`config.mk`:
```
export PLATFORM = ihp-sg13g2
export DESIGN_NAME = mem_access_unit
export DESIGN_NICKNAME = d
export VERILOG_FILES = /design/src/rtl/mem_access_pkg.sv /design/src/rtl/mem_access_unit_byte_lane_unit.sv /design/src/rtl/mem_access_unit.sv
export SDC_FILE = /design/constraint.sdc
export NUM_CORES = 1
export LEC_CHECK = 0
export BUFFER_PORTS_ARGS = -buffer_cell sg13g2_buf_2
export CELL_PAD_IN_SITES_DETAIL_PLACEMENT = 0
export CELL_PAD_IN_SITES_GLOBAL_PLACEMENT = 2
export CORE_MARGIN = 20
export CORE_UTILIZATION = 38
export DETAILED_ROUTE_END_ITERATION = 7
export PLACE_DENSITY_LB_ADDON = 0.1
export SETUP_SLACK_MARGIN = 0.02
export SLEW_MARGIN = 20
export SYNTH_ARGS = -nofsm -noshare
export SYNTH_HDL_FRONTEND = slang
export SYNTH_SLANG_ARGS = --single-unit
```
`constraint.sdc`:
```
create_clock -name clk -period 2.2 [get_ports clk]
set_input_delay 0.33 -clock clk [delete_from_list [all_inputs] [get_ports clk]]
set_output_delay 0.33 -clock clk [all_outputs]
set_load 0.01 [all_outputs]
```
`src/rtl/mem_access_pkg.sv`:
```
// Shared encodings for the load/store front end: access sizes, FSM states,
// and the default data-memory depth.
package mem_access_pkg;

    localparam logic [1:0] SZ_BYTE = 2'b00;
    localparam logic [1:0] SZ_HALF = 2'b01;
    localparam logic [1:0] SZ_WORD = 2'b10;

    localparam int DEF_MEM_WORDS = 200;

    typedef enum logic {
        IDLE  = 1'b0,
        MERGE = 1'b1
    } state_t;

endpackage

```
`src/rtl/mem_access_unit_byte_lane_unit.sv`:
```
// Combinational lane logic shared by the load path and the store-merge path:
// extracts/extends a byte, half or word from word_in, and produces word_in
// with the addressed lane(s) replaced by the low bits of wdata.
module byte_lane_unit
    import mem_access_pkg::*;
(
    input  logic [1:0]  size,
    input  logic [1:0]  lane,
    input  logic        is_unsigned,
    input  logic [31:0] word_in,
    input  logic [31:0] wdata,
    output logic [31:0] load_ext,
    output logic [31:0] merged
);

    logic [7:0]  word_bytes [4];
    logic [3:0]  byte_we;
    logic [7:0]  byte_sel;
    logic [15:0] half_sel;

    genvar gi;
    generate
        for (gi = 0; gi < 4; gi++) begin : g_lane
            assign word_bytes[gi] = word_in[8*gi +: 8];
            // Byte stores replicate wdata[7:0], half stores wdata[15:0],
            // so each lane only needs to know which source byte it takes.
            if (gi % 2 == 0) begin : g_even
                assign merged[8*gi +: 8] = !byte_we[gi] ? word_in[8*gi +: 8] :
                                           (size[1] ? wdata[8*gi +: 8] : wdata[7:0]);
            end else begin : g_odd
                assign merged[8*gi +: 8] = !byte_we[gi] ? word_in[8*gi +: 8] :
                                           (size[1] ? wdata[8*gi +: 8] :
                                            (size == SZ_HALF ? wdata[15:8] : wdata[7:0]));
            end
        end
    endgenerate

    // Lane write enables for the merge path (size 11 behaves as a word).
    always_comb begin
        byte_we = 4'b0000;
        if (size == SZ_BYTE) begin
            byte_we[lane] = 1'b1;
        end else if (size == SZ_HALF) begin
            byte_we = lane[1] ? 4'b1100 : 4'b0011;
        end else begin
            byte_we = 4'b1111;
        end
    end

    // Load extract and sign/zero extension.
    always_comb begin
        byte_sel = word_bytes[lane];
        half_sel = lane[1] ? word_in[31:16] : word_in[15:0];
        if (size == SZ_BYTE) begin
            load_ext = {{24{~is_unsigned & byte_sel[7]}}, byte_sel};
        end else if (size == SZ_HALF) begin
            load_ext = {{16{~is_unsigned & half_sel[15]}}, half_sel};
        end else begin
            load_ext = word_in;
        end
    end

endmodule

```
`src/rtl/mem_access_unit.sv`:
```
// Load/store front end for a word-indexed data memory. Loads complete in one
// cycle; sub-word stores read the word, then write the merged word in a
// second (MERGE) cycle during which new requests are stalled.
module mem_access_unit
    import mem_access_pkg::*;
#(
    parameter int MEM_WORDS = DEF_MEM_WORDS
) (
    input  logic        clk,
    input  logic        rst,
    input  logic        req_valid,
    input  logic        req_read,
    input  logic        req_write,
    input  logic [1:0]  req_size,
    input  logic        req_unsigned,
    input  logic [31:0] req_addr,
    input  logic [31:0] req_wdata,
    output logic        stall,
    output logic [31:0] load_data,
    output logic        load_valid,
    output logic        misalign,
    output logic        oob,
    output logic        MemRead,
    output logic        MemWrite,
    output logic [31:0] ALUOut,
    output logic [31:0] reg2data,
    input  logic [31:0] memout
);

    localparam logic [31:0] MEM_WORDS_L = 32'(MEM_WORDS);

    state_t      state_reg, state_next;
    logic [31:0] hold_reg;
    logic [1:0]  lane_reg;
    logic [1:0]  size_reg;
    logic [31:0] wdata_reg;
    logic [29:0] idx_reg;
    logic [31:0] load_data_reg;
    logic        load_valid_reg, misalign_reg, oob_reg;

    logic        accept, is_read, is_write, sz_word;
    logic        misalign_c, oob_c, access_ok;
    logic        ld_go, st_word_go, st_sub_go;
    logic [1:0]  lu_size, lu_lane;
    logic [31:0] lu_word, lu_wdata, lu_load, lu_merged;

    assign accept     = req_valid && (state_reg == IDLE) && !rst;
    assign is_read    = req_read;
    assign is_write   = req_write && !req_read;
    assign sz_word    = (req_size == SZ_WORD) || (req_size == 2'b11);
    assign misalign_c = ((req_size == SZ_HALF) && req_addr[0]) ||
                        (sz_word && (req_addr[1:0] != 2'b00));
    assign oob_c      = {2'b00, req_addr[31:2]} >= MEM_WORDS_L;
    assign access_ok  = accept && !misalign_c && !oob_c;
    assign ld_go      = access_ok && is_read;
    assign st_word_go = access_ok && is_write && sz_word;
    assign st_sub_go  = access_ok && is_write && !sz_word;

    // In MERGE the lane unit works on the captured store; otherwise on the live request.
    assign lu_size  = (state_reg == MERGE) ? size_reg  : req_size;
    assign lu_lane  = (state_reg == MERGE) ? lane_reg  : req_addr[1:0];
    assign lu_word  = (state_reg == MERGE) ? hold_reg  : memout;
    assign lu_wdata = (state_reg == MERGE) ? wdata_reg : req_wdata;

    byte_lane_unit u_lane (
        .size        (lu_size),
        .lane        (lu_lane),
        .is_unsigned (req_unsigned),
        .word_in     (lu_word),
        .wdata       (lu_wdata),
        .load_ext    (lu_load),
        .merged      (lu_merged)
    );

    // State register.
    always_ff @(posedge clk) begin
        if (rst) begin
            state_reg <= IDLE;
        end else begin
            state_reg <= state_next;
        end
    end

    // Next state: enter MERGE only for a legal sub-word store; leave unconditionally.
    always_comb begin
        state_next = IDLE;
        if (state_reg == IDLE && st_sub_go) begin
            state_next = MERGE;
        end
    end

    // Memory-side strobes and stall; strobes are held low during reset.
    always_comb begin
        stall    = (state_reg == MERGE);
        MemRead  = !rst && (ld_go || st_sub_go);
        MemWrite = !rst && (st_word_go || state_reg == MERGE);
        ALUOut   = (state_reg == MERGE) ? {2'b00, idx_reg} : {2'b00, req_addr[31:2]};
        reg2data = (state_reg == MERGE) ? lu_merged : req_wdata;
    end

    // Capture registers for the read-modify-write and registered load/error results.
    always_ff @(posedge clk) begin
        if (rst) begin
            hold_reg       <= '0;
            lane_reg       <= '0;
            size_reg       <= '0;
            wdata_reg      <= '0;
            idx_reg        <= '0;
            load_data_reg  <= '0;
            load_valid_reg <= 1'b0;
            misalign_reg   <= 1'b0;
            oob_reg        <= 1'b0;
        end else begin
            load_valid_reg <= ld_go;
            misalign_reg   <= accept && misalign_c;
            oob_reg        <= accept && oob_c;
            if (ld_go) begin
                load_data_reg <= lu_load;
            end
            if (st_sub_go) begin
                hold_reg  <= memout;
                lane_reg  <= req_addr[1:0];
                size_reg  <= req_size;
                wdata_reg <= req_wdata;
                idx_reg   <= req_addr[31:2];
            end
        end
    end

    assign load_data  = load_data_reg;
    assign load_valid = load_valid_reg;
    assign misalign   = misalign_reg;
    assign oob        = oob_reg;

endmodule

```
# ---- Yosys cells after proc, flatten, opt, wreduce, memory -nomap -nowiden
# Index checks and enable logic that the tools add are counted.
# Widths: inputs -> output; s select.
dict set report totals {
  out_inout_bits 102
  ff_bits 134
}
dict set report classes {
  muxes 25
  n_eq_ne 4
  bitwise 5
  order_cmp 4
  reduce_logical 28
}
# operator count
set ops {}
lappend ops {{$mux 32} 4}
lappend ops {{$mux 8} 10}
lappend ops {{$ge 30x8->1 const B} 1}
lappend ops {{$mux 30} 1}
lappend ops {{$logic_and 1x1->1} 17}
lappend ops {{$bmux 8 s2} 1}
lappend ops {{$mux 16} 1}
lappend ops {{$mux 4} 3}
lappend ops {{$logic_not 1->1} 5}
lappend ops {{$eq 2x1->1 const B} 2}
lappend ops {{$eq 2x2->1 const B} 2}
lappend ops {{$logic_or 1x1->1} 4}
lappend ops {{$mux 2} 2}
lappend ops {{$ge 3x3->1 const B} 1}
lappend ops {{$lt 2x3->1 const B} 1}
lappend ops {{$not 2->3} 1}
lappend ops {{$and 1x1->1} 2}
lappend ops {{$demux 1 s2} 1}
lappend ops {{$ge 2x1->1 const B} 1}
lappend ops {{$logic_not 2->1} 1}
lappend ops {{$mux 1} 2}
lappend ops {{$not 1->1} 2}
lappend ops {{$reduce_bool 2->1} 1}

# ---- Logic depth before layout (Yosys ltp)
# Gate-level depths: netlist of the first run.
dict set report depth {
  ltp_word 11
  ltp_mapped 10
}

# ---- Cells and area by module
# From an unflattened synthesis of the first run, not the netlist that was laid out.
dict set report hier_totals {
  hier_cells 967
  hier_area_um2 15662.9
}
# mod n_inst seq_area_each_um2 area_each_um2 cells_per_inst
set modules_own_cells {}
lappend modules_own_cells {mem_access_unit 1 6564.5 13070.9 743}
lappend modules_own_cells {byte_lane_unit 1 0.0 2592.0 224}

# ---- Worst setup path after synthesis of the first run
# OpenSTA, ideal clock, no wires.
dict set report synth_timing {
  path_kind {in2out}
  from {in req_size[1]}
  to {out reg2data[0]}
  t_arrival_ns 1.257
  setup_slack_ns 0.613
  stages 8
  n_path_buf 3
  path_cell_list {buf_4 nor3_1 a22oi_1 buf_2 a21oi_1 buf_2 mux2_1 mux2_1}
}
dict set report synth_between {
  elab_chain_len 6
  elab_cells_between_ends 7
}
# item line
set synth_rtl {}
lappend synth_rtl {{start: declaration} mem_access_unit.sv:14} ;# input logic [1:0] req_size,
lappend synth_rtl {{$mux 2 (*)} mem_access_unit.sv:60} ;# assign lu_size = (state_reg == MERGE) ? size_reg : req_size;
lappend synth_rtl {{$eq 2x1->1} mem_access_unit_byte_lane_unit.sv:43} ;# end else if (size == SZ_HALF) begin
lappend synth_rtl {{$mux 4} mem_access_unit_byte_lane_unit.sv:43}
lappend synth_rtl {{$mux 4 (*)} mem_access_unit_byte_lane_unit.sv:41} ;# if (size == SZ_BYTE) begin
lappend synth_rtl {{$mux 8 (*)} mem_access_unit_byte_lane_unit.sv:28} ;# assign merged[8*gi +: 8] = !byte_we[gi] ? word_in[8*gi +: 8] :
lappend synth_rtl {{$mux 32 (*)} mem_access_unit.sv:98} ;# reg2data = (state_reg == MERGE) ? lu_merged : req_wdata;
lappend synth_rtl {{end: declaration} mem_access_unit.sv:26} ;# output logic [31:0] reg2data,
# Every way passes the cells marked *; elsewhere a longest branch is shown, timed or not.

# ---- Worst setup path in the final report of the first run
dict set report layout_timing {
  from {reg state_reg (netlist: stall)}
  to {out reg2data[28]}
}
dict set report layout_between {
  elab_chain_len 8
  elab_cells_between_ends 17
}
# item line
set layout_rtl {}
lappend layout_rtl {{start: declaration} mem_access_unit.sv:32} ;# state_t state_reg, state_next;
lappend layout_rtl {{start signal: assignment} mem_access_unit.sv:80} ;# state_reg <= state_next;
lappend layout_rtl {{$mux 2} mem_access_unit.sv:61} ;# assign lu_lane = (state_reg == MERGE) ? lane_reg : req_addr[1:0];
lappend layout_rtl {{$lt 2x3->1 (implied by the code) or $ge 2x1->1 (tied branches)} mem_access_unit_byte_lane_unit.sv:42} ;# byte_we[lane] = 1'b1;
lappend layout_rtl {{$logic_and 1x1->1 (implied by the code)} mem_access_unit_byte_lane_unit.sv:42}
lappend layout_rtl {{$mux 1 (implied by the code)} mem_access_unit_byte_lane_unit.sv:42}
lappend layout_rtl {{$demux 1 s2} mem_access_unit_byte_lane_unit.sv:42}
lappend layout_rtl {{$mux 4} mem_access_unit_byte_lane_unit.sv:41}
lappend layout_rtl {{$mux 8} mem_access_unit_byte_lane_unit.sv:31} ;# assign merged[8*gi +: 8] = !byte_we[gi] ? word_in[8*gi +: 8] :
lappend layout_rtl {{$mux 32 (*)} mem_access_unit.sv:98}
# Marks and branches as above.

==> flow_metrics.env, run 1 <==
export IMPL_critical_path_slowest_cell="mux2_2"
export IMPL_p_leak_uw=1.21
export IMPL_avgSynthCellArea_sq_um=16.3
export IMPL_placed_area_sq_um=17200
export IMPL_die_area_sq_um=55000
export IMPL_gp_congestion=0.562
export IMPL_clock_latency_ps=380
export IMPL_synthesis_yosys_warnings=1
export IMPL_p_clk_share_pct=45.4
export IMPL_seq_power_share_pct=48.7
export IMPL_ys_top_cells_by_count="176 x nand2_1, 134 x dfrbpq_1, 125 x mux2_1, 106 x a21oi_1, 65 x inv_1"
export IMPL_antenna_left=0
export IMPL_cp_endpoint="reg2data[28]"
export IMPL_dp_hpwl_um=32100
export IMPL_swShare_pct=16.8
export IMPL_start_util_pct=39.2
export IMPL_tightest_slew_ps=361
export IMPL_path_class="register to primary output"
export IMPL_io_pins=206
export IMPL_reg2regPathDepth=8
export IMPL_tritoncts="done"
export IMPL_crit_start="stall$_SDFF_PP0_"
export IMPL_hold_class="input pin to register"
export IMPL_status="finished, violations left"
export IMPL_cp_common_cell="buf_2"
export IMPL_hp_start="memout[29]"
export IMPL_taps=0
export IMPL_reg2reg_to="load_data[18]$_SDFFE_PP0P_"
export IMPL_syn_cell_area_sq_um=14400
export IMPL_drv_cap=0
export IMPL_overflow=0
export IMPL_synth_compound_area_share_pct=13.9
export IMPL_drtIter0Drc=294
export IMPL_reg2reg_slack_ps=440
export IMPL_fp_row_count=50
export IMPL_fp_dieW_um=235
export IMPL_max_freq_ghz=0.488
export IMPL_cts_buffer_depth=3
export IMPL_cts_root_buf="buf_8"
export IMPL_path_delay_family="multiplexers"
export IMPL_final_hold_viol_count=0
export IMPL_synth_ff_type="dfrbpq_1"
export IMPL_via_count=7328
export IMPL_track_usage_pct=9.53
export IMPL_max_stage_delay_ps=260
export IMPL_wl_um=39400
export IMPL_synth_cell_types=34
export IMPL_cp_depth=8
export IMPL_finalCritPeriodShare_pct=93.2
export IMPL_end_kind="primary output"
export IMPL_p_comb_share_pct=6.0
export IMPL_critPathArrivalTime_ps=1720
export IMPL_wire_per_inst_um=30.1
export IMPL_ys_ff_latch=134
export IMPL_fp_dieH_um=235
export IMPL_drc=0
export IMPL_numPortBuffers=203
export IMPL_avgViaCountPerCell=5.61
export IMPL_htreeDepth=5
export IMPL_synthTopCellsByArea="dfrbpq_1 46%, mux2_1 16%, nand2_1 8.9%"
export IMPL_core_sq_um=36700
export IMPL_worst_setup_path_start_kind="register"
export IMPL_drv_fanout=1
export IMPL_clock_sinks=134
export IMPL_synth_cells=881
export IMPL_grt_max_degree=17
export IMPL_crit_path_max_fanout=8
export IMPL_synth_simple_area_share_pct=16.6
export IMPL_power_density_nw_per_um2=359
export IMPL_area_growth_pct=31.2
export IMPL_clk_pin_slew_worst_paths_ps=20
export IMPL_muxShareOfSynthArea_pct=15.8
export IMPL_critPathRequiredTime_ps=1870
export IMPL_diodes=0
export IMPL_fin_area_sq_um=18900
export IMPL_yosys_area_share_xor_xnor_pct=0
export IMPL_synth_top_cell_area_share_pct=45.6
export IMPL_setup_violations=0
export IMPL_rsz0062_at_grt="no"
export IMPL_grt_pass1_wl_um=58600
export IMPL_setup_tns_ps=0
export IMPL_nets=1406
export IMPL_fin_worst_skew_ps=16.0
export IMPL_irDropWorstVdd_uv=14200
export IMPL_synth_area_leader_cell="dfrbpq_1"
export IMPL_antenna_found_initial=0
export IMPL_cp_cell_sequence="buf_2 -> mux2_2 -> o21ai_1 -> nand2_2 -> buf_1 -> mux2_1 -> a22oi_1 -> buf_2"
export IMPL_yosysMostFrequentCell="nand2_1"
export IMPL_drt_pass1_iterations=4
export IMPL_synth_comb_area_leader="simple AND/OR/NAND/NOR gates"
export IMPL_p_sw_uw=1140
export IMPL_reg2reg_from="stall$_SDFF_PP0_"
export IMPL_path_buf_inv=3
export IMPL_violations="fanout limit"
export IMPL_ys_seq_area_share_pct=45.6
export IMPL_cts_inserted_buffers=49
export IMPL_intPower_uw=5640
export IMPL_finalMaxSlewViolations=0
export IMPL_min_period_ps=2050
export IMPL_drive_gt1_share_pct=21.9
export IMPL_grt_pass1_vias=7946
export IMPL_maxSlewHeadroom_pct=85.6
-- layout by cell type, fill, tap and decap left out, types with 6 or more instances in the layout --
cell type | synthesis | routed
buf_16 | 1 | 16
dfrbpq_1 | 134 | 133
a21oi_1 | 106 | 106
nor4_1 | 9 | 9
buf_2 | 23 | 216
nand2_1 | 176 | 175
nor2b_1 | 21 | 21
mux2_1 | 125 | 123
and2_1 | 35 | 35
buf_8 | 4 | 36
buf_1 | 41 | 91
nor3_1 | 12 | 12
nor4_2 | 6 | 6
inv_1 | 65 | 71
a221oi_1 | 40 | 40
tiehi | 1 | 134
a22oi_1 | 27 | 27
a21o_1 | 9 | 9
nor2_1 | 15 | 15
-- cell type report --
class	instances	area [sq um]
Clock buffer	49	1500
Fill cell	2175	17900
Timing Repair Buffer	313	2730
Sequential cell	134	6570
Inverter	67	383
Clock inverter	6	32.7
Multi-Input combinational cell	601	6680
Tie cell	136	987
-- what timing repair did --
item                                    in CTS  in global routing
endpoints found under the setup margin       8                 40
pin swaps                                    0                  1
setup buffers                                0                  8
hold buffers                                 0                  0
resized for setup                            2                 14
-- stage by stage --
| stage | hold WS (ps) | setup slack (ps) | utilization, % | power, uW | std cells |
|---|---|---|---|---|---|
| 2_1_floorplan | 255 | 613 | - | 3540 | 1015 |
| 3_3_place_gp | 268 | 310 | 46.8 | 3730 | 1241 |
| 3_5_place_dp | 267 | 246 | 46.9 | 3730 | 1243 |
| 4_1_cts | 117 | 22.0 | 51.1 | 6810 | 1298 |
| 5_1_grt | 90.0 | 18.5 | 51.4 | 6980 | 1306 |
| 6_report | 136 | 150 | 51.4 | 6790 | 1306 |
-- routing by layer --
layer | wire length [um] | global-route usage (%)
Metal5 | 0 | 0
Metal4 | 749 | 0.271
Metal3 | 19200 | 16.6
Metal2 | 19400 | 21.7
-- worst min-delay path, delay by kind of cell --
family	cells	cell delay (ps)
AOI/OAI and AO/OA	1	50
buffers and inverters	1	60
and+or+nand+nor	1	30
-- worst min path at each step --
stage | endpoint | slack [ps] | depth (start not counted)
final | hold_reg[29]$_SDFFE_PP0P_ | 140 | 3
after global routing | hold_reg[25]$_SDFFE_PP0P_ | 90 | 3
after CTS | hold_reg[29]$_SDFFE_PP0P_ | 120 | 3
after detailed placement | idx_reg[27]$_SDFFE_PP0P_ | 270 | 1
after global placement | idx_reg[24]$_SDFFE_PP0P_ | 270 | 1
after floorplan | idx_reg[10]$_SDFFE_PP0P_ | 250 | 1
-- power by group through the flow --
stage               sequential (uW)  clock, uW  combinational (uW)
floorplan                      3330          0                 212
global placement               3330          0                 396
detailed placement             3330          0                 396
CTS                            3300       3110                 398
global route                   3300       3230                 444
finish                         3300       3080                 404
-- cells by family (layout without fill, tap and decap cells) --
| logic type | count (synthesis) | in the layout |
|---|---|---|
| buffers and inverters | 144 | 435 |
| other | 2 | 136 |
| DFF | 134 | 134 |
| and+or+nand+nor | 289 | 289 |
| AOI/OAI and AO/OA | 187 | 187 |
| muxes | 125 | 125 |
Note: power is estimated with default switching activity, not from simulation.
==> run 2, diff against run 1 <==
--- a/config.mk
+++ b/config.mk
@@ -11,6 +11,7 @@
 export CORE_MARGIN = 20
 export CORE_UTILIZATION = 38
 export DETAILED_ROUTE_END_ITERATION = 7
+export GPL_TIMING_DRIVEN = 0
 export PLACE_DENSITY_LB_ADDON = 0.1
 export SETUP_SLACK_MARGIN = 0.02
 export SLEW_MARGIN = 20
==> flow_metrics.env, run 2 (synthesis gave the netlist of run 1 again) <==
export IMPL_rsz0062_at_grt="yes"
export IMPL_diodes=0
export IMPL_placed_area_sq_um=17600
export IMPL_fin_worst_skew_ps=5.19
export IMPL_final_cell_mix="223 x buf_2, 173 x nand2_1, 134 x tiehi"
export IMPL_path_class="register to primary output"
export IMPL_taps=0
export IMPL_drv_cap=0
export IMPL_max_freq_ghz=0.474
export IMPL_reg2reg_to="load_data[9]$_SDFFE_PP0P_"
export IMPL_clk_pin_slew_worst_paths_ps=30
export IMPL_tritoncts="done"
export IMPL_cts_root_buf="buf_8"
export IMPL_finalCritPeriodShare_pct=96.0
export IMPL_status="finished, violations left"
export IMPL_clock_latency_ps=370
export IMPL_p_total_uw=6860
export IMPL_finalMaxSlewViolations=0
export IMPL_cts_inserted_buffers=49
export IMPL_power_density_nw_per_um2=344
export IMPL_min_path_cells=3
export IMPL_wire_per_inst_um=32.9
export IMPL_grt_pass1_vias=8239
export IMPL_reg2reg_slack_ps=240
export IMPL_die_area_sq_um=55000
export IMPL_drv_fanout=1
export IMPL_grt_pass1_wl_um=64100
export IMPL_hp_start="req_wdata[22]"
export IMPL_antenna_found_initial=0
export IMPL_via_count=7689
export IMPL_nets=1453
export IMPL_reg2regPathDepth=10
export IMPL_cts_buffer_depth=3
export IMPL_drc=0
export IMPL_avgViaCountPerCell=5.68
export IMPL_track_usage_pct=10.7
export IMPL_drt_pass1_iterations=5
export IMPL_hold_buffers=0
export IMPL_tightest_slew_ps=468
export IMPL_irDropWorstVdd_uv=6110
export IMPL_critPathRequiredTime_ps=1870
export IMPL_setup_violations=0
export IMPL_area_growth_pct=38.4
export IMPL_final_common_cell="buf_2"
export IMPL_clock_sinks=134
export IMPL_min_period_ps=2110
export IMPL_numPortBuffers=199
export IMPL_violations="fanout limit"
export IMPL_dp_hpwl_um=35900
export IMPL_fin_area_sq_um=19900
export IMPL_reg2reg_from="stall$_SDFF_PP0_"
export IMPL_overflow=0
export IMPL_wl_um=44500
export IMPL_fp_dieW_um=235
export IMPL_final_hold_viol_count=0
export IMPL_fp_dieH_um=235
export IMPL_crit_path_max_fanout=8
export IMPL_htreeDepth=5
export IMPL_hold_class="input pin to register"
export IMPL_antenna_left=0
export IMPL_critPathArrivalTime_ps=1780
export IMPL_p_leak_uw=1.16
export IMPL_end_kind="primary output"
export IMPL_worst_setup_path_start_kind="register"
export IMPL_drive_gt1_share_pct=25.7
export IMPL_gp_congestion=0.565
export IMPL_maxSlewHeadroom_pct=81.3
export IMPL_grt_max_degree=17
export IMPL_drtIter0Drc=401
export IMPL_whs_endpoint="wdata_reg[22]$_SDFFE_PP0P_"
export IMPL_core_sq_um=36700
export IMPL_start_util_pct=39.2
export IMPL_io_pins=206
export IMPL_fp_row_count=50
-- run 2: cell count changes in the layout (fill, tap and decap cells not counted), sizes merged --
cell and change:
buf +47
-- run 2: per-stage QoR --
stage | cells | hold slack (ps) | setup TNS (ps) | util (%) | worst slack (ps)
global route | 1353 | 110 | -148 | 54.2 | -52.1
finish | 1353 | 137 | 0 | 54.2 | 88.5
CTS | 1348 | 108 | -86.1 | 53.8 | -33.8
detailed placement | 1279 | 266 | -41230 | 48.0 | -819
floorplan | 1015 | 255 | 0 | - | 613
global placement | 1214 | 267 | 0 | 46.7 | 87.2
-- run 2: critical path, cell delays in order, from the launching register on --
cell	delay, ps
dfrbpq_2	200
buf_8	90
buf_16	70
buf_16	70
mux2_1	170
buf_8	90
buf_16	70
o21ai_1	80
nand2_1	90
buf_8	110
mux2_1	160
a22oi_1	100
buf_2	110
-- run 2: routing by layer --
layer	part of all wire, %	up-vias	wire length (um)	GRT usage (%)
Metal1	-	3946	-	-
Metal5	0.18	-	81	0
Metal4	2.9	5	1280	0.0558
Metal2	50	3568	22100	25.3
Metal3	47	170	21000	18.2
-- run 2: worst max-delay path by stage --
stage,from,to,slack [ps]
4_1_cts,stall$_SDFF_PP0_,reg2data[27],-30
3_5_place_dp,stall$_SDFF_PP0_,reg2data[10],-820
3_3_place_gp,req_addr[27],MemWrite,90
2_1_floorplan,req_size[1],reg2data[0],610
6_report,stall$_SDFF_PP0_,reg2data[27],90
5_1_grt,stall$_SDFF_PP0_,reg2data[26],-50
-- run 2: area by class of cell --
class / instances / area [sq um]
Fill cell: 2168 / 16800
Multi-Input combinational cell: 601 / 6730
Sequential cell: 134 / 6570
Timing Repair Buffer: 284 / 2830
Clock buffer: 49 / 1500
Tie cell: 136 / 987
Buffer: 76 / 887
Inverter: 67 / 383
Clock inverter: 6 / 32.7
-- run 2: what timing repair did --
item	4_1_cts	5_1_grt
gates cloned	0	0
gates resized for setup	87	22
pin swaps	22	13
setup buffers	15	6
endpoints found under the setup margin	108	61
-- run 2: power breakdown --
part | switching [uW] | internal, uW | total (uW)
Combinational | 243 | 208 | 452
Clock | 939 | 2160 | 3100
Sequential | 0.291 | 3300 | 3300
Total | 1180 | 5670 | 6860
